This design was run with modified .lib files in place of the original ASAP7 PDK's. Gate delays, capacitances and power were changed (see the excerpt below), so these are not the results of the original ASAP7. The PDK's .lef, .gds and wire RC files are unchanged.

===== src/rtl/multicycle_ctrl.sv =====
// Multicycle processor control unit: a Moore FSM that steps each instruction
// through FETCH, DECODE, EXEC, MEM and WB. It issues the datapath control
// strobes for each step.
//
// Ports
//   clk, rst_n     clock (rising edge) and asynchronous active-low reset
//   inst           instruction word; the opcode inst[31:26] is latched on fetch
//   zero           ALU zero flag, used by BEQ in EXEC
//   imem_ready     instruction fetch completes this cycle
//   dmem_ready     data access completes this cycle
//   RegDst .. illegal  one-bit datapath strobes, all zero unless the state needs them
//   ALUOp          00 add, 01 subtract, 10 decode funct
//   state          current FSM state code
module multicycle_ctrl #(
  parameter int unsigned SIZE = 64  // datapath width, informational only
) (
  input  logic        clk,
  input  logic        rst_n,
  input  logic [31:0] inst,
  input  logic        zero,
  input  logic        imem_ready,
  input  logic        dmem_ready,
  output logic        RegDst,
  output logic        RegWrite,
  output logic        ALUSrc,
  output logic        MemRead,
  output logic        MemWrite,
  output logic        MemToReg,
  output logic        PCen,
  output logic        PCSrc,
  output logic        Jump,
  output logic        IRWrite,
  output logic        imem_req,
  output logic        illegal,
  output logic [1:0]  ALUOp,
  output logic [2:0]  state
);

  localparam logic [5:0] OpRType = 6'b000000;
  localparam logic [5:0] OpDaddi = 6'b011000;
  localparam logic [5:0] OpLd    = 6'b110111;
  localparam logic [5:0] OpSd    = 6'b111111;
  localparam logic [5:0] OpBeq   = 6'b000100;
  localparam logic [5:0] OpJ     = 6'b000010;

  localparam logic [1:0] AluAdd   = 2'b00;
  localparam logic [1:0] AluSub   = 2'b01;
  localparam logic [1:0] AluFunct = 2'b10;

  typedef enum logic [2:0] {
    StFetch  = 3'd0,
    StDecode = 3'd1,
    StExec   = 3'd2,
    StMem    = 3'd3,
    StWb     = 3'd4
  } state_e;

  state_e     state_q, state_d;
  logic [5:0] opcode_q;
  logic       opcode_legal;
  logic       fetch_done;

  // Operand fields and the width parameter are not used by the control path.
  logic unused_bits;
  assign unused_bits = ^{inst[25:0], SIZE};

  assign state = state_q;

  always_comb begin
    unique case (opcode_q)
      OpRType, OpDaddi, OpLd, OpSd, OpBeq, OpJ: opcode_legal = 1'b1;
      default:                                  opcode_legal = 1'b0;
    endcase
  end

  // Qualified with rst_n so that IRWrite/PCen stay low while reset is held,
  // even though the reset state is FETCH.
  assign fetch_done = imem_ready & rst_n;

  always_ff @(posedge clk or negedge rst_n) begin
    if (!rst_n) begin
      state_q  <= StFetch;
      opcode_q <= 6'b000000;
    end else begin
      state_q <= state_d;
      if (state_q == StFetch && imem_ready) begin
        opcode_q <= inst[31:26];
      end
    end
  end

  always_comb begin
    state_d  = StFetch;
    RegDst   = 1'b0;
    RegWrite = 1'b0;
    ALUSrc   = 1'b0;
    MemRead  = 1'b0;
    MemWrite = 1'b0;
    MemToReg = 1'b0;
    PCen     = 1'b0;
    PCSrc    = 1'b0;
    Jump     = 1'b0;
    IRWrite  = 1'b0;
    imem_req = 1'b0;
    illegal  = 1'b0;
    ALUOp    = AluAdd;

    case (state_q)
      StFetch: begin
        imem_req = 1'b1;
        if (fetch_done) begin
          IRWrite = 1'b1;
          PCen    = 1'b1;
          state_d = StDecode;
        end else begin
          state_d = StFetch;
        end
      end

      StDecode: begin
        if (opcode_legal) begin
          state_d = StExec;
        end else begin
          illegal = 1'b1;
          state_d = StFetch;
        end
      end

      StExec: begin
        case (opcode_q)
          OpRType: begin
            ALUOp   = AluFunct;
            state_d = StWb;
          end
          OpDaddi: begin
            ALUSrc  = 1'b1;
            state_d = StWb;
          end
          OpLd, OpSd: begin
            ALUSrc  = 1'b1;
            state_d = StMem;
          end
          OpBeq: begin
            ALUOp = AluSub;
            PCSrc = 1'b1;
            PCen  = zero;
          end
          OpJ: begin
            Jump = 1'b1;
            PCen = 1'b1;
          end
          default: state_d = StFetch;
        endcase
      end

      StMem: begin
        if (opcode_q == OpLd) begin
          MemRead = 1'b1;
          state_d = dmem_ready ? StWb : StMem;
        end else if (opcode_q == OpSd) begin
          MemWrite = 1'b1;
          state_d  = dmem_ready ? StFetch : StMem;
        end
      end

      StWb: begin
        RegWrite = 1'b1;
        RegDst   = (opcode_q == OpRType);
        MemToReg = (opcode_q == OpLd);
      end

      default: state_d = StFetch;
    endcase
  end

endmodule

===== config.mk =====
export PLATFORM = asap7
export DESIGN_NAME = multicycle_ctrl
export DESIGN_NICKNAME = d
export VERILOG_FILES = /design/src/rtl/multicycle_ctrl.sv
export SDC_FILE = /design/constraint.sdc
export NUM_CORES = 1
export LEC_CHECK = 0
export ABC_CLOCK_PERIOD_IN_PS = 1330
export BUFFER_PORTS_ARGS = -buffer_cell BUFx2_ASAP7_75t_R
export CAP_MARGIN = 20
export CORE_MARGIN = 1
export CORE_UTILIZATION = 45
export CORNER = WC
export CTS_BUF_LIST = BUFx8_ASAP7_75t_R BUFx16f_ASAP7_75t_R
export DETAILED_ROUTE_END_ITERATION = 10
export GPL_ROUTABILITY_DRIVEN = 0
export MAX_ROUTING_LAYER = M5
export PLACE_DENSITY_LB_ADDON = 0.08
export SETUP_SLACK_MARGIN = 5.0
export SYNTH_ARGS = -nofsm -noshare
export SYNTH_HDL_FRONTEND = slang
export SYNTH_SLANG_ARGS = --single-unit
export WC_NLDM_LIB_FILES = /design/modified/asap7sc7p5t_AO_RVT_SS_nldm_211120.lib /design/modified/asap7sc7p5t_INVBUF_RVT_SS_nldm_220122.lib /design/modified/asap7sc7p5t_OA_RVT_SS_nldm_211120.lib /design/modified/asap7sc7p5t_SIMPLE_RVT_SS_nldm_211120.lib /design/modified/asap7sc7p5t_SEQ_RVT_SS_nldm_220123.lib

===== constraint.sdc =====
# times in ps, capacitances in fF
create_clock -name clk -period 1330 [get_ports clk]
set_clock_uncertainty 10 [all_clocks]
set_input_delay 399 -clock clk [delete_from_list [all_inputs] [get_ports clk]]
set_output_delay 399 -clock clk [all_outputs]
set_load 0.5 [all_outputs]

===== asap7_excerpts/config.mk =====
# Excerpt of asap7/config.mk
# A value set with ?= is a default, which the design's own settings replace.
export DONT_USE_CELLS          = *x1p*_ASAP7* *xp*_ASAP7*
export DONT_USE_CELLS          += SDF* ICG*
export IO_PLACER_H             ?= M4
export IO_PLACER_V             ?= M5
export MIN_ROUTING_LAYER       ?= M2
export MIN_CLK_ROUTING_LAYER   ?= M4
export MAX_ROUTING_LAYER       ?= M7

===== asap7_excerpts/tech.lef =====
# Excerpt of asap7/lef/asap7_tech_1x_201209.lef
LAYER M1
  TYPE ROUTING ;
  DIRECTION VERTICAL ;
  PITCH 0.036 ;
  WIDTH 0.018 ;
END M1
LAYER M2
  TYPE ROUTING ;
  DIRECTION HORIZONTAL ;
  WIDTH 0.018 ;
  PITCH 0.045 0.036 ;
END M2
LAYER M3
  TYPE ROUTING ;
  DIRECTION VERTICAL ;
  PITCH 0.036 ;
  WIDTH 0.018 ;
END M3
LAYER M4
  TYPE ROUTING ;
  DIRECTION HORIZONTAL ;
  PITCH 0.048 ;
  WIDTH 0.024 ;
END M4
LAYER M5
  TYPE ROUTING ;
  DIRECTION VERTICAL ;
  PITCH 0.048 ;
  WIDTH 0.024 ;
END M5
LAYER M6
  TYPE ROUTING ;
  DIRECTION HORIZONTAL ;
  PITCH 0.064 ;
  WIDTH 0.032 ;
END M6
LAYER M7
  TYPE ROUTING ;
  DIRECTION VERTICAL ;
  PITCH 0.064 ;
  WIDTH 0.032 ;
  TYPE ROUTING ;
  DIRECTION VERTICAL ;
END M7
# Excerpt of asap7/lef/asap7sc7p5t_28_R_1x_220121a.lef
SITE asap7sc7p5t
  CLASS CORE ;
  SIZE 0.054 BY 0.270 ;
END asap7sc7p5t

===== asap7_excerpts/setRC.tcl =====
# Excerpt of asap7/setRC.tcl
# Resistance in kohm and capacitance in fF, per um of wire. Final timing uses extracted values instead.
set_layer_rc -layer M2 -resistance 4.62311E-02 -capacitance 1.84542E-01
set_layer_rc -layer M3 -resistance 3.63251E-02 -capacitance 1.53955E-01
set_layer_rc -layer M4 -resistance 2.03083E-02 -capacitance 1.89434E-01
set_layer_rc -layer M5 -resistance 1.93005E-02 -capacitance 1.71593E-01
set_layer_rc -layer M6 -resistance 1.18619E-02 -capacitance 1.76146E-01
set_layer_rc -layer M7 -resistance 1.25311E-02 -capacitance 1.47030E-01
set_wire_rc -signal -resistance 3.23151E-02 -capacitance 1.73323E-01
set_wire_rc -clock -resistance 5.13971E-02 -capacitance 1.44549E-01

===== asap7_excerpts/modified/cells.lib =====
/* modified .lib: these are not the original PDK's values */
/* Excerpt of the modified library that the flow read. Cells: for some kinds of gate, the type with
   the most total area after synthesis of the first run. Some cells of the worst setup path after
   layout of the first run are included. Delay tables are given for some arcs of that path, cut to
   the rows and columns near its slews and loads. Further tables are examples, with their first few
   index points only. Units and nominal conditions, the same in each file, are given once.
   Everything else is left out. */
/* /design/modified/asap7sc7p5t_AO_RVT_SS_nldm_211120.lib (modified) */
library (asap7sc7p5t_AO_RVT_SS_nldm_211120) {
  delay_model : table_lookup;
  capacitive_load_unit (1,ff);
  leakage_power_unit : "1pW";
  time_unit : "1ps";
  voltage_unit : "1V";
  input_threshold_pct_fall : 50;
  input_threshold_pct_rise : 50;
  nom_voltage : 0.63;
  output_threshold_pct_fall : 50;
  output_threshold_pct_rise : 50;
  slew_lower_threshold_pct_fall : 10;
  slew_lower_threshold_pct_rise : 10;
  slew_upper_threshold_pct_fall : 90;
  slew_upper_threshold_pct_rise : 90;
  lu_table_template (delay_template_7x7_x1) {
    variable_1 : input_net_transition;
    variable_2 : total_output_net_capacitance;
  }
  cell (AO21x1_ASAP7_75t_R) {
    area : 0.08748;
    leakage_power () {
      value : 2281.67;
    }
    pin (Y) {
      direction : output;
      function : "(A1 * A2) + (B)";
      timing () {
        related_pin : "A1";
        timing_sense : positive_unate;
        timing_type : combinational;
        cell_rise (delay_template_7x7_x1) {
          index_1 ("5, 10, 20");
          index_2 ("0.72, 1.44, 2.88");
          values ( \
            "43.4188, 52.658, 69.6803", \
            "45.6407, 54.8854, 71.9052", \
            "49.9381, 59.1224, 76.1479" \
          );
        }
      }
    }
    pin (A1) {
      direction : input;
      capacitance : 0.612262;
    }
    pin (A2) {
      direction : input;
      capacitance : 0.62862;
    }
    pin (B) {
      direction : input;
      capacitance : 0.629678;
    }
  }
}
/* /design/modified/asap7sc7p5t_INVBUF_RVT_SS_nldm_220122.lib (modified) */
library (asap7sc7p5t_INVBUF_RVT_SS_nldm_211120) {
  lu_table_template (delay_template_7x7_x1) {
    variable_1 : input_net_transition;
    variable_2 : total_output_net_capacitance;
  }
  cell (BUFx2_ASAP7_75t_R) {
    area : 0.0729;
    leakage_power () {
      value : 2338.52;
    }
    pin (Y) {
      direction : output;
      function : "A";
      timing () {
        related_pin : "A";
        timing_sense : positive_unate;
        timing_type : combinational;
        cell_rise (delay_template_7x7_x1) {
          index_1 ("20, 40, 80");
          index_2 ("1.44, 2.88");
          values ( \
            "28.4021, 33.4119", \
            "34.8669, 39.8961", \
            "44.5488, 49.7197" \
          );
        }
      }
    }
    pin (A) {
      direction : input;
      capacitance : 0.501435;
    }
  }
  cell (INVx1_ASAP7_75t_R) {
    area : 0.04374;
    leakage_power () {
      value : 1209.24;
    }
    pin (Y) {
      direction : output;
      function : "!A";
      timing () {
        related_pin : "A";
        timing_sense : negative_unate;
        timing_type : combinational;
        cell_rise (delay_template_7x7_x1) {
          index_1 ("5, 10");
          index_2 ("0.72, 1.44, 2.88");
          values ( \
            "9.33987, 13.7459, 22.446", \
            "11.0032, 15.4396, 24.1496" \
          );
        }
      }
    }
    pin (A) {
      direction : input;
      capacitance : 0.61928;
    }
  }
}
/* /design/modified/asap7sc7p5t_OA_RVT_SS_nldm_211120.lib (modified) */
library (asap7sc7p5t_OA_RVT_SS_nldm_211120) {
  lu_table_template (delay_template_7x7_x1) {
    variable_1 : input_net_transition;
    variable_2 : total_output_net_capacitance;
  }
  cell (OAI21x1_ASAP7_75t_R) {
    area : 0.11664;
    leakage_power () {
      value : 4066.62;
    }
    pin (Y) {
      direction : output;
      function : "(!A1 * !A2) + (!B)";
      timing () {
        related_pin : "A1";
        timing_sense : negative_unate;
        timing_type : combinational;
        cell_rise (delay_template_7x7_x1) {
          index_1 ("5, 10");
          index_2 ("0.72, 1.44");
          values ( \
            "14.0543, 18.4031", \
            "15.3663, 19.6945" \
          );
        }
      }
    }
    pin (A1) {
      direction : input;
      capacitance : 0.904851;
    }
    pin (A2) {
      direction : input;
      capacitance : 0.769443;
    }
    pin (B) {
      direction : input;
      capacitance : 1.02745;
    }
  }
}
/* /design/modified/asap7sc7p5t_SIMPLE_RVT_SS_nldm_211120.lib (modified) */
library (asap7sc7p5t_SIMPLE_RVT_SS_nldm_211120) {
  lu_table_template (delay_template_7x7_x1) {
    variable_1 : input_net_transition;
    variable_2 : total_output_net_capacitance;
  }
  power_lut_template (power_template_7x7_x1) {
    variable_1 : input_transition_time;
    variable_2 : total_output_net_capacitance;
  }
  cell (AND3x1_ASAP7_75t_R) {
    area : 0.08748;
    leakage_power () {
      value : 3377.47;
    }
    pin (Y) {
      direction : output;
      function : "(A * B * C)";
      internal_power () {
        related_pin : "C";
        rise_power (power_template_7x7_x1) {
          index_1 ("5, 10, 20");
          index_2 ("0.72, 1.44, 2.88");
          values ( \
            "0.0597705, 0.0619917, 0.0642754", \
            "0.0583441, 0.0605159, 0.0627974", \
            "0.0563571, 0.0583914, 0.0606239" \
          );
        }
      }
    }
    pin (A) {
      direction : input;
      capacitance : 0.724242;
    }
    pin (B) {
      direction : input;
      capacitance : 0.674696;
    }
    pin (C) {
      direction : input;
      capacitance : 0.673653;
    }
  }
  cell (AND4x2_ASAP7_75t_R) {
    area : 0.11664;
    pin (Y) {
      direction : output;
      function : "(A * B * C * D)";
      timing () {
        related_pin : "C";
        timing_sense : positive_unate;
        timing_type : combinational;
        cell_rise (delay_template_7x7_x1) {
          index_1 ("40, 80");
          index_2 ("1.44, 2.88");
          values ( \
            "63.5081, 71.4995", \
            "71.4489, 79.5431" \
          );
        }
      }
    }
    pin (A) {
      direction : input;
      capacitance : 0.728532;
    }
    pin (B) {
      direction : input;
      capacitance : 0.673391;
    }
    pin (C) {
      direction : input;
      capacitance : 0.668601;
    }
    pin (D) {
      direction : input;
      capacitance : 0.691929;
    }
  }
  cell (NAND2x1_ASAP7_75t_R) {
    area : 0.08748;
    leakage_power () {
      value : 2111.19;
    }
    pin (Y) {
      direction : output;
      function : "(!A) + (!B)";
      timing () {
        related_pin : "A";
        timing_sense : negative_unate;
        timing_type : combinational;
        cell_rise (delay_template_7x7_x1) {
          index_1 ("5, 10, 20");
          index_2 ("0.72, 1.44");
          values ( \
            "18.4174, 24.2573", \
            "20.4404, 26.3304", \
            "24.7931, 30.6474" \
          );
        }
      }
      internal_power () {
        related_pin : "B";
        rise_power (power_template_7x7_x1) {
          index_1 ("5, 10");
          index_2 ("0.72, 1.44");
          values ( \
            "0.116125, 0.119758", \
            "0.111356, 0.115904" \
          );
        }
      }
    }
    pin (A) {
      direction : input;
      capacitance : 1.16537;
    }
    pin (B) {
      direction : input;
      capacitance : 1.1648;
    }
  }
  cell (NOR2x1_ASAP7_75t_R) {
    area : 0.08748;
    leakage_power () {
      value : 2907.94;
    }
    pin (Y) {
      direction : output;
      function : "(!A * !B)";
      timing () {
        related_pin : "B";
        timing_sense : negative_unate;
        timing_type : combinational;
        cell_rise (delay_template_7x7_x1) {
          index_1 ("40, 80");
          index_2 ("1.44, 2.88");
          values ( \
            "27.1305, 37.3299", \
            "34.1305, 47.9366" \
          );
        }
      }
    }
    pin (A) {
      direction : input;
      capacitance : 1.18466;
    }
    pin (B) {
      direction : input;
      capacitance : 1.20412;
    }
  }
  cell (OR2x2_ASAP7_75t_R) {
    area : 0.08748;
    leakage_power () {
      value : 2081.09;
    }
    pin (Y) {
      direction : output;
      function : "(A) + (B)";
    }
    pin (A) {
      direction : input;
      capacitance : 0.41154;
    }
    pin (B) {
      direction : input;
      capacitance : 0.423534;
    }
  }
  cell (OR4x2_ASAP7_75t_R) {
    area : 0.11664;
    pin (Y) {
      direction : output;
      function : "(A) + (B) + (C) + (D)";
      timing () {
        related_pin : "A";
        timing_sense : positive_unate;
        timing_type : combinational;
        cell_fall (delay_template_7x7_x1) {
          index_1 ("80, 160, 320");
          index_2 ("1.44, 2.88");
          values ( \
            "141.382, 153.993", \
            "171.41, 184.487", \
            "215.537, 229.358" \
          );
        }
      }
    }
    pin (A) {
      direction : input;
      capacitance : 0.480592;
    }
    pin (B) {
      direction : input;
      capacitance : 0.441758;
    }
    pin (C) {
      direction : input;
      capacitance : 0.439695;
    }
    pin (D) {
      direction : input;
      capacitance : 0.455258;
    }
  }
  cell (TIEHIx1_ASAP7_75t_R) {
    area : 0.04374;
    leakage_power () {
      value : 1.37679;
    }
    pin (H) {
      direction : output;
      function : "1";
    }
  }
  cell (XNOR2x2_ASAP7_75t_R) {
    area : 0.16038;
    leakage_power () {
      value : 6559.92;
    }
    pin (Y) {
      direction : output;
      function : "(A * B) + (!A * !B)";
      timing () {
        related_pin : "A";
        timing_sense : positive_unate;
        timing_type : combinational;
        when : "B";
        cell_rise (delay_template_7x7_x1) {
          index_1 ("5, 10, 20");
          index_2 ("1.44, 2.88");
          values ( \
            "43.8272, 51.9156", \
            "45.6461, 53.7373", \
            "49.2309, 57.3073" \
          );
        }
      }
    }
    pin (A) {
      direction : input;
      capacitance : 0.84806;
    }
    pin (B) {
      direction : input;
      capacitance : 0.807264;
    }
  }
}
/* /design/modified/asap7sc7p5t_SEQ_RVT_SS_nldm_220123.lib (modified) */
library (asap7sc7p5t_SEQ_RVT_SS_nldm_220123) {
  lu_table_template (delay_template_7x7) {
    variable_1 : input_net_transition;
    variable_2 : total_output_net_capacitance;
  }
  power_lut_template (passive_power_template_7x1) {
    variable_1 : input_transition_time;
  }
  cell (DFFASRHQNx1_ASAP7_75t_R) {
    area : 0.37908;
    leakage_power () {
      value : 5686.23;
    }
    pin (QN) {
      direction : output;
      function : "IQN";
      timing () {
        related_pin : "CLK";
        timing_sense : non_unate;
        timing_type : rising_edge;
        cell_fall (delay_template_7x7) {
          index_1 ("10, 20");
          index_2 ("5.76, 11.52");
          values ( \
            "205.846, 259.15", \
            "211.864, 265.136" \
          );
        }
      }
    }
    pin (CLK) {
      direction : input;
      capacitance : 0.381904;
      internal_power () {
        when : "(!D * !RESETN * !SETN * !QN)";
        rise_power (passive_power_template_7x1) {
          index_1 ("5, 10");
          values ( \
            "0.108257, 0.107455" \
          );
        }
      }
    }
    pin (D) {
      direction : input;
      capacitance : 0.464474;
    }
    pin (RESETN) {
      direction : input;
      capacitance : 0.619542;
    }
    pin (SETN) {
      direction : input;
      capacitance : 0.903241;
    }
    ff (IQN,IQNN) {
      clear : "!SETN";
      clocked_on : "CLK";
      next_state : "!D";
      preset : "!RESETN";
    }
  }
}

(results with the modified .lib)
=== Yosys cells after proc, flatten, opt, wreduce, memory -nomap -nowiden ===
Cells that the tools add are included.
Widths: inputs -> output; s select.

* Input port bits: 37
* Output and inout port bits: 17
* Logic and storage cells: 51
* Register bits: 9

* Eq/ne operators: 9
* Reduce and logical (&&, ||, !) cells: 7
* Multiplexer cells: 32
* Bitwise logic cells: 1

{| class="wikitable"
|+ Operators by type and width
! operator !! number
|-
| $mux 1 || 21
|-
| $eq 6x6->1 const B || 2
|-
| $pmux 3 s4 || 1
|-
| $mux 2 || 4
|-
| $eq 3x2->1 const B || 2
|-
| $eq 6x2->1 const B || 1
|-
| $eq 6x3->1 const B || 1
|-
| $eq 6x5->1 const B || 1
|-
| $logic_not 6->1 || 1
|-
| $mux 3 || 2
|-
| $pmux 3 s2 || 1
|-
| $reduce_or 6->1 || 1
|-
| $pmux 1 s2 || 2
|-
| $pmux 2 s2 || 1
|-
| $reduce_or 2->1 || 2
|-
| $eq 3x1->1 const B || 1
|-
| $eq 3x3->1 const B || 1
|-
| $logic_not 3->1 || 1
|-
| $reduce_or 3->1 || 1
|-
| $and 1x1->1 || 1
|-
| $logic_and 1x1->1 || 1
|}

=== Longest topological paths before layout ===
Gate-level depths: netlist of the first run.

* Word-level depth: 5
* Depth in mapped cells: 6
* Mapped depth without buffers: 4

=== Worst setup path after synthesis of the first run ===
OpenSTA, ideal clock, no wires.

* Path kind: input-to-output
* Start point: input imem_ready
* End point: output PCen
* Slack: 368.5 ps
* Path buffers: 1
* Required time: 921.0 ps
* Arrival time: 552.5 ps
* Stages on the path: 3
* Path through: BUFx2 > AND2x2 > AO221x1

* Word-level cells in the longest chain between the ends: 3

{| class="wikitable"
|+ Ends and longest elaborated chain
! item !! line !! RTL
|-
| start, declared || 21 || <nowiki>input logic imem_ready,</nowiki>
|-
| $and 1x1->1 || 78 || <nowiki>assign fetch_done = imem_ready & rst_n;</nowiki>
|-
| $mux 1 || 111 || <nowiki>if (fetch_done) begin</nowiki>
|-
| $pmux 1 s2 || 108 || <nowiki>case (state_q)</nowiki>
|-
| end, declared || 29 || <nowiki>output logic PCen,</nowiki>
|}

Every way passes these cells.

=== Worst setup path in the final report of the first run ===
* Start point: register opcode_q[1]
* End point: output MemRead

* Word-level cells in the longest chain between the ends: 3

{| class="wikitable"
|+ Ends and longest elaborated chain
! item !! line !! RTL
|-
| start, declared || 59 || <nowiki>logic [5:0] opcode_q;</nowiki>
|-
| start signal, assigned || 87 || <nowiki>opcode_q <= inst[31:26];</nowiki>
|-
| $eq 6x6->1 || 157 || <nowiki>if (opcode_q == OpLd) begin</nowiki>
|-
| $mux 1 || 157 ||
|-
| $mux 1 || 108 ||
|-
| end, declared || 26 || <nowiki>output logic MemRead,</nowiki>
|}

Every way passes these cells.

=== Cells and area after synthesis of the first run, for the excerpt's cell types ===
{| class="wikitable"
|+ Instances and area
! library cell !! number !! area of all instances (µm²)
|-
| DFFASRHQNx1 || 9 || 3.412
|-
| AND3x1 || 12 || 1.050
|-
| NAND2x1 || 6 || 0.525
|-
| AND4x2 || 4 || 0.467
|-
| AO21x1 || 5 || 0.437
|-
| BUFx2 || 5 || 0.364
|-
| INVx1 || 8 || 0.350
|-
| OAI21x1 || 2 || 0.233
|-
| OR2x2 || 2 || 0.175
|-
| XNOR2x2 || 1 || 0.160
|-
| OR4x2 || 1 || 0.117
|-
| NOR2x1 || 1 || 0.087
|-
| TIEHIx1 || 1 || 0.044
|-
| types not in the excerpt (13) || 19 || 2.245
|-
| all cells || 76 || 9.667
|}

=== Cell delays on the worst setup path of the routed design of the first run ===
With extracted wires. A load is pins plus wire; the timer also models wire resistance, so a delay can differ from the table's value at that load.

* Path kind: reg-to-output
* Clock arrival at the launching flip-flop: 55.5 ps

{| class="wikitable"
|+ Arc by arc
! library cell !! pins !! transitions !! input wire delay (ps) !! input transition (ps) !! output load (fF) !! cell delay (ps) !! output arrival (ps)
|-
| DFFASRHQNx1 || CLK -> QN || rise -> fall || 0.0 || 14.7 || 7.84 || 227.1 || 282.6
|-
| OR4x2 || A -> Y || fall -> fall || 1.9 || 180.4 || 2.50 || 186.6 || 471.1
|-
| NOR2x1 || B -> Y || fall -> rise || 0.3 || 64.6 || 2.68 || 42.0 || 513.4
|-
| AND4x2 || C -> Y || rise -> rise || 0.2 || 64.9 || 1.40 || 68.2 || 581.8
|-
| BUFx2 || A -> Y || rise -> rise || 0.1 || 31.2 || 0.70 || 29.4 || 611.3
|}

* Arrival time: 611.4 ps
* Required time: 921.0 ps
* Slack: 309.6 ps

(results with the modified .lib)
==> results of run 1 <==
==> tightest hold or removal path, cell delays in order (launching register included) <==
cell and delay (ps):
DFFASRHQNx1 176, NAND2x1 30, OA21x2 27
==> report_power, final <==
group	switching (mW)	internal (mW)	total, mW
Combinational	0.00198	0.00168	0.00385
Sequential	0.00157	0.00283	0.00443
Clock	0.00226	0.00571	0.00798
==> flip-flops by register name (all words and copies together) (netlist names) <==
| name | count |
|---|---|
| opcode_q | 6 |
| state | 3 |
==> cells by family (layout without fill, tap and decap cells) <==
kind of cell / Yosys count / after routing / synth area share
compound gates: 13 / 13 / 0.151
xor+xnor: 1 / 1 / 0.0166
buf+inv: 18 / 40 / 0.140
flops: 9 / 9 / 0.353
other cells: 1 / 9 / 0.00452
simple gates: 34 / 34 / 0.335
==> final timing paths <==
check / end / slack [ps] / depth (start not counted)
max: MemRead / 310 / 4
min: opcode_q[0]$_DFFE_PN0P_ / 188 / 2
max reg2reg: state[2]$_DFF_PN0_ / 684 / 4
min reg2reg: opcode_q[0]$_DFFE_PN0P_ / 188 / 2
max in group asynchronous: state[0]$_DFF_PN0_ / 977 / 1
min in group asynchronous: state[1]$_DFF_PN0_ / 309 / 1
==> per-stage QoR <==
| stage | total power [mW] | util | setup slack [ps] | hold WS (ps) |
|---|---|---|---|---|
| detailed placement | 0.00827 | 0.604 | 330 | 184 |
| finish | 0.0163 | 0.632 | 310 | 188 |
| global route | 0.0170 | 0.632 | 295 | 193 |
| floorplan | 0.00812 | - | 368 | 153 |
| global placement | 0.00821 | 0.604 | 331 | 182 |
| CTS | 0.0163 | 0.632 | 311 | 185 |
==> cell usage after synthesis <==
| cell | instances | share of area |
|---|---|---|
| BUFx6f | 1 | 0.015 |
| AO21x1 | 5 | 0.045 |
| BUFx12f | 1 | 0.027 |
| OR5x2 | 1 | 0.014 |
| BUFx2 | 5 | 0.038 |
| OR4x2 | 1 | 0.012 |
| OA211x2 | 1 | 0.012 |
| OA31x2 | 1 | 0.023 |
| AND3x1 | 12 | 0.11 |
| AO221x1 | 1 | 0.015 |
| TIEHIx1 | 1 | 0.0045 |
| AND4x2 | 4 | 0.048 |
| OR2x2 | 2 | 0.018 |
| XNOR2x2 | 1 | 0.017 |
| AO21x2 | 1 | 0.011 |
| INVx1 | 8 | 0.036 |
| DFFASRHQNx1 | 9 | 0.35 |
| AND4x1 | 4 | 0.042 |
| AND3x2 | 1 | 0.011 |
| BUFx3 | 2 | 0.018 |
| INVx2 | 1 | 0.0060 |
| OA21x2 | 2 | 0.021 |
| NAND2x1 | 6 | 0.054 |
| NOR2x1 | 1 | 0.0090 |
| OAI21x1 | 2 | 0.024 |
| AND2x2 | 2 | 0.018 |
==> per-layer routing <==
layer	part of all wire	wire length (um)
M6	0	0
M7	0	0
M5	0.045	9
M2	0.39	78
M3	0.45	90
M4	0.091	18
==> final cells by class <==
type                            count  area share
Multi-Input combinational cell     48       0.387
Inverter                            9      0.0326
Clock inverter                      1     0.00349
Sequential cell                     9       0.272
Tie cell                            9      0.0314
Tap cell                           32      0.0744
Timing Repair Buffer               27       0.157
Clock buffer                        3      0.0419
==> impl_metrics.tcl, run 1 <==
set metrics [dict create \
    status "completed" \
    crit-reg2reg-launch "opcode_q[1]$_DFFE_PN0P_" \
    maxCapViolations 0 \
    grt_pass1_vias 757 \
    vias 802 \
    postSynthAreaPerCell_um2 0.127 \
    final_cells 138 \
    grt_start_max_net_pins 12 \
    drc_errors 0 \
    path_clk_slew_ps 15 \
    vias_per_cell 5.81 \
    yosysWarnings 1 \
    final_nets 144 \
    grtUsagem4 0.0245 \
    crit_family "simple AND/OR/NAND/NOR gates" \
    first_pass_iters 2 \
    drt_iter0_drc 29 \
    rows 16 \
    post_cts_resized 0 \
    layout_common_cells "27 x BUFx2, 12 x AND3x1, 9 x INVx1, 9 x DFFASRHQNx1, 9 x TIEHIx1" \
    clkSinkCount 9 \
    drt_wl_total_um 198 \
    final_min_period_over_clock_period 0.767 \
    final_common_cell "BUFx2" \
    worstSetupStartpointType "register" \
    busiest_layer "M2" \
    die_w_um 6.63 \
    grtUsagem3 0.119 \
    n_fill_cell 128 \
    tightestPinTransition_ps 219 \
    crit_buf_inv 1 \
    gr-usage-all-layers 0.0787 \
    clk_latency_ps 56 \
    numPortBuffers 27 \
    initial_core_util 0.488 \
    cts_root_buffer "BUFx8" \
    place.detailed.hpwl_um 160 \
    avgRoutedWirePerCell_um 1.43 \
    overflow 0 \
    htree_num_levels 1 \
    worstHoldStart "opcode_q[0]$_DFFE_PN0P_" \
    coreArea_um2 19.8 \
    min_period_ps 1020 \
    numCtsBuffers 3 \
    multi_input_area_um2 4.86 \
    fin_area_um2 12.5 \
    syn-cell-area_um2 9.67 \
    cts_tree "built" \
    cpPeakStageDelay_ps 227 \
    arrival_ps 611 \
    path_max_fanout 9 \
    hold_buffers 0 \
    slew_violations 0 \
    cpMaxStageDelayCell "DFFASRHQNx1" \
    ant_nets 0 \
    grt_pass1_wl_um 320 \
    place_inst 134 \
    seq_area_frac_synth 0.353 \
    power.density_nw_per_um2 1300 \
    worstPathCellList "OR4x2, NOR2x1, AND4x2, BUFx2" \
    placed_area_um2 12.0 \
    yosys_register_bits 9 \
    cts_setup_buffers 0 \
    peakVddDrop_mv 0.507 \
    die_area_um2 44.0 \
    final_hold_viol_count 0 \
    fmax_mhz 980 \
    setup_viol 0 \
    startpoint "opcode_q[1]$_DFFE_PN0P_" \
    area_growth_pct 29.7 \
    antennaDiodeCount 0 \
    p_leak_nw 233 \
    netlist_instances 76 \
    cp-end-kind "output port" \
    ys_types 26 \
    drive_gt1_frac 0.453 \
    die_h_um 6.63 \
    cts_max_path_buffers 2 \
    gr-usage-m2 0.125 \
    critical_path_class "reg2out" \
    min_path_type "reg2reg" \
    fin_setup_tns_ps 0 \
    rsz0062_at_grt "false" \
    maxSlewHeadroom 0.316 \
    crit_required_ps 921 \
    pin_count 54 \
    regArea_um2 3.41 \
]
Power figures use the tool's default switching activity.
==> run 2: changes to the inputs <==
ABC_AREA = 1   (was unset)
ABC_CLOCK_PERIOD_IN_PS = 1055   (was 1330)
CORE_UTILIZATION = 44   (was 45)
clock period = 1055 ps   (was 1330 ps; I/O delays follow)
(results with the modified .lib)
==> run 2 against run 1 <==
  * Sequential share of layout area decreased by 3.2 points
  * Synthesized area is 12% higher
  * Non-clock buffer count is the same
  * Clock power rose by 24%
  * Worst hold slack got worse by 12 ps
  * Cell area up 13%
  * Cell count rose by 16%
  * Synthesized cell count is 18% higher
  * Largest cell class unchanged
  * Largest power group unchanged
==> impl_metrics.tcl, run 2 <==
set metrics [dict create \
    regArea_um2 3.41 \
    clkSinkCount 9 \
    wl_m4_um 9 \
    n_fill_cell 141 \
    final_nets 162 \
    numCtsBuffers 3 \
    first_pass_iters 2 \
    area_growth_pct 30.9 \
    setup_viol 0 \
    min_period_ps 841 \
    cp-end-kind "output port" \
    fin_setup_tns_ps 0 \
    seq_area_frac_synth 0.315 \
    rsz0062_at_grt "false" \
    synthTopCellsByCount "14 x NAND2x1, 13 x INVx1, 11 x AND3x1" \
    setup_ws_ps 214 \
    post_cts_resized 0 \
    rows 18 \
    pin_count 54 \
    die_w_um 6.97 \
    ys_types 21 \
    arrival_ps 514 \
    power_uw 23.1 \
    grt_pass1_wl_um 333 \
    drc_errors 0 \
    ys.flop_type "DFFASRHQNx1" \
    slew_violations 0 \
    htree_num_levels 1 \
    wl_m3_um 92 \
    maxCapViolations 0 \
    postSynthAreaPerCell_um2 0.121 \
    hold_buffers 0 \
    cts_root_buffer "BUFx8" \
    drive_gt1_frac 0.403 \
    worstSetupStartpointType "input pin" \
    crit_required_ps 729 \
    post-synth-top-count-cell "NAND2x1" \
    final_min_period_over_clock_period 0.797 \
    final_common_cell "BUFx2" \
    layout_common_cells "27 x BUFx2, 14 x INVx1, 14 x NAND2x1, 11 x AND3x1" \
    place.detailed.hpwl_um 174 \
    synth_area_leader_cell "DFFASRHQNx1" \
    final_hold_viol_count 0 \
    cts_tree "built" \
    critical_path_class "in2out" \
    largest_register_ffs 6 \
    peakVddDrop_mv 0.616 \
    tightestPinTransition_ps 225 \
    avgRoutedWirePerCell_um 1.23 \
    die_h_um 6.97 \
    path_max_fanout 14 \
    antennaDiodeCount 0 \
    syn-cell-area_um2 10.8 \
    drt_wl_total_um 196 \
    fmax_mhz 1190 \
    overflow 0 \
    status "completed" \
    drt_iter0_drc 31 \
    clk_latency_ps 56 \
    gr-usage-all-layers 0.0685 \
    coreArea_um2 23.9 \
    yosysTopAreaCellShare 0.315 \
    regMostFlops "opcode_q" \
    numPortBuffers 27 \
    ant_nets 0 \
    grt_pass1_vias 825 \
    cts_setup_buffers 0 \
    dp_slack_ps 213 \
    synth.area.top_cells "DFFASRHQNx1 31%, NAND2x1 11%, AND3x1 8.9%" \
    p_leak_nw 282 \
    yosysWarnings 1 \
    netlist_instances 90 \
    multi_input_area_um2 6.07 \
    async_flop_share 1.00 \
    power.density_nw_per_um2 1620 \
    path_clk_slew_ps 15 \
    min_path_type "reg2reg" \
    initial_core_util 0.454 \
    cts_max_path_buffers 2 \
    wl_m2_um 80 \
    grt_start_max_net_pins 15 \
    yosys_register_bits 9 \
    maxSlewHeadroom 0.298 \
    vias 815 \
    die_area_um2 48.5 \
    vias_per_cell 5.09 \
]
run 2: cells by family after synthesis:
logic type,after synthesis,synth area share
other,1,0.00403
DFF,9,0.315
and+or+nand+nor,44,0.399
AOI/OAI and AO/OA,15,0.160
buffers and inverters,21,0.122
run 2: final timing paths:
| check | start | to | slack (ps) | cells past startpoint |
|---|---|---|---|---|
| min in group asynchronous | rst_n | opcode_q[4]$_DFFE_PN0P_ | 227 | 1 |
| setup reg to reg | state[0]$_DFF_PN0_ | opcode_q[4]$_DFFE_PN0P_ | 583 | 3 |
| hold reg to reg | opcode_q[0]$_DFFE_PN0P_ | opcode_q[0]$_DFFE_PN0P_ | 175 | 2 |
| max in group asynchronous | rst_n | state[1]$_DFF_PN0_ | 786 | 1 |
| setup / recovery | imem_ready | PCen | 214 | 6 |
| hold / removal | opcode_q[0]$_DFFE_PN0P_ | opcode_q[0]$_DFFE_PN0P_ | 175 | 2 |
run 2: routing by layer:
metal	vias up	share of wire	global-route usage
M7	-	0	-
M6	0	0	-
M5	0	0.071	0.0339
M4	16	0.046	0.00935
M3	41	0.47	0.102
M2	416	0.41	0.113
M1	342	-	-
run 2: final cells by class:
type | count | share of cell area
Timing Repair Buffer | 27 | 0.139
Clock buffer | 3 | 0.0370
Sequential cell | 9 | 0.240
Clock inverter | 1 | 0.00308
Tap cell | 36 | 0.0739
Multi-Input combinational cell | 59 | 0.427
Inverter | 16 | 0.0524
Tie cell | 9 | 0.0277
run 2: worst max-delay path: stages:
cell and delay [ps]:
BUFx2 29, NAND2x2 70, OAI22x1 32, INVx1 21, OAI21x1 15, BUFx2 28
run 2: per-stage QoR:
stage / util / hold slack [ps] / instance area (um2) / instances
after detailed placement: 0.571 / 175 / 13.6 / 156
after global placement: 0.571 / 174 / 13.6 / 156
after CTS: 0.595 / 176 / 14.2 / 160
after floorplan: - / 151 / 11.2 / 98
after global routing: 0.595 / 181 / 14.2 / 160
final: 0.595 / 175 / 14.2 / 160
run 2: power breakdown:
part | internal (mW) | switching (mW) | leakage, nW
logic | 0.00291 | 0.00413 | 238
clock network | 0.00719 | 0.00267 | 12.9
registers | 0.00382 | 0.00206 | 30.7
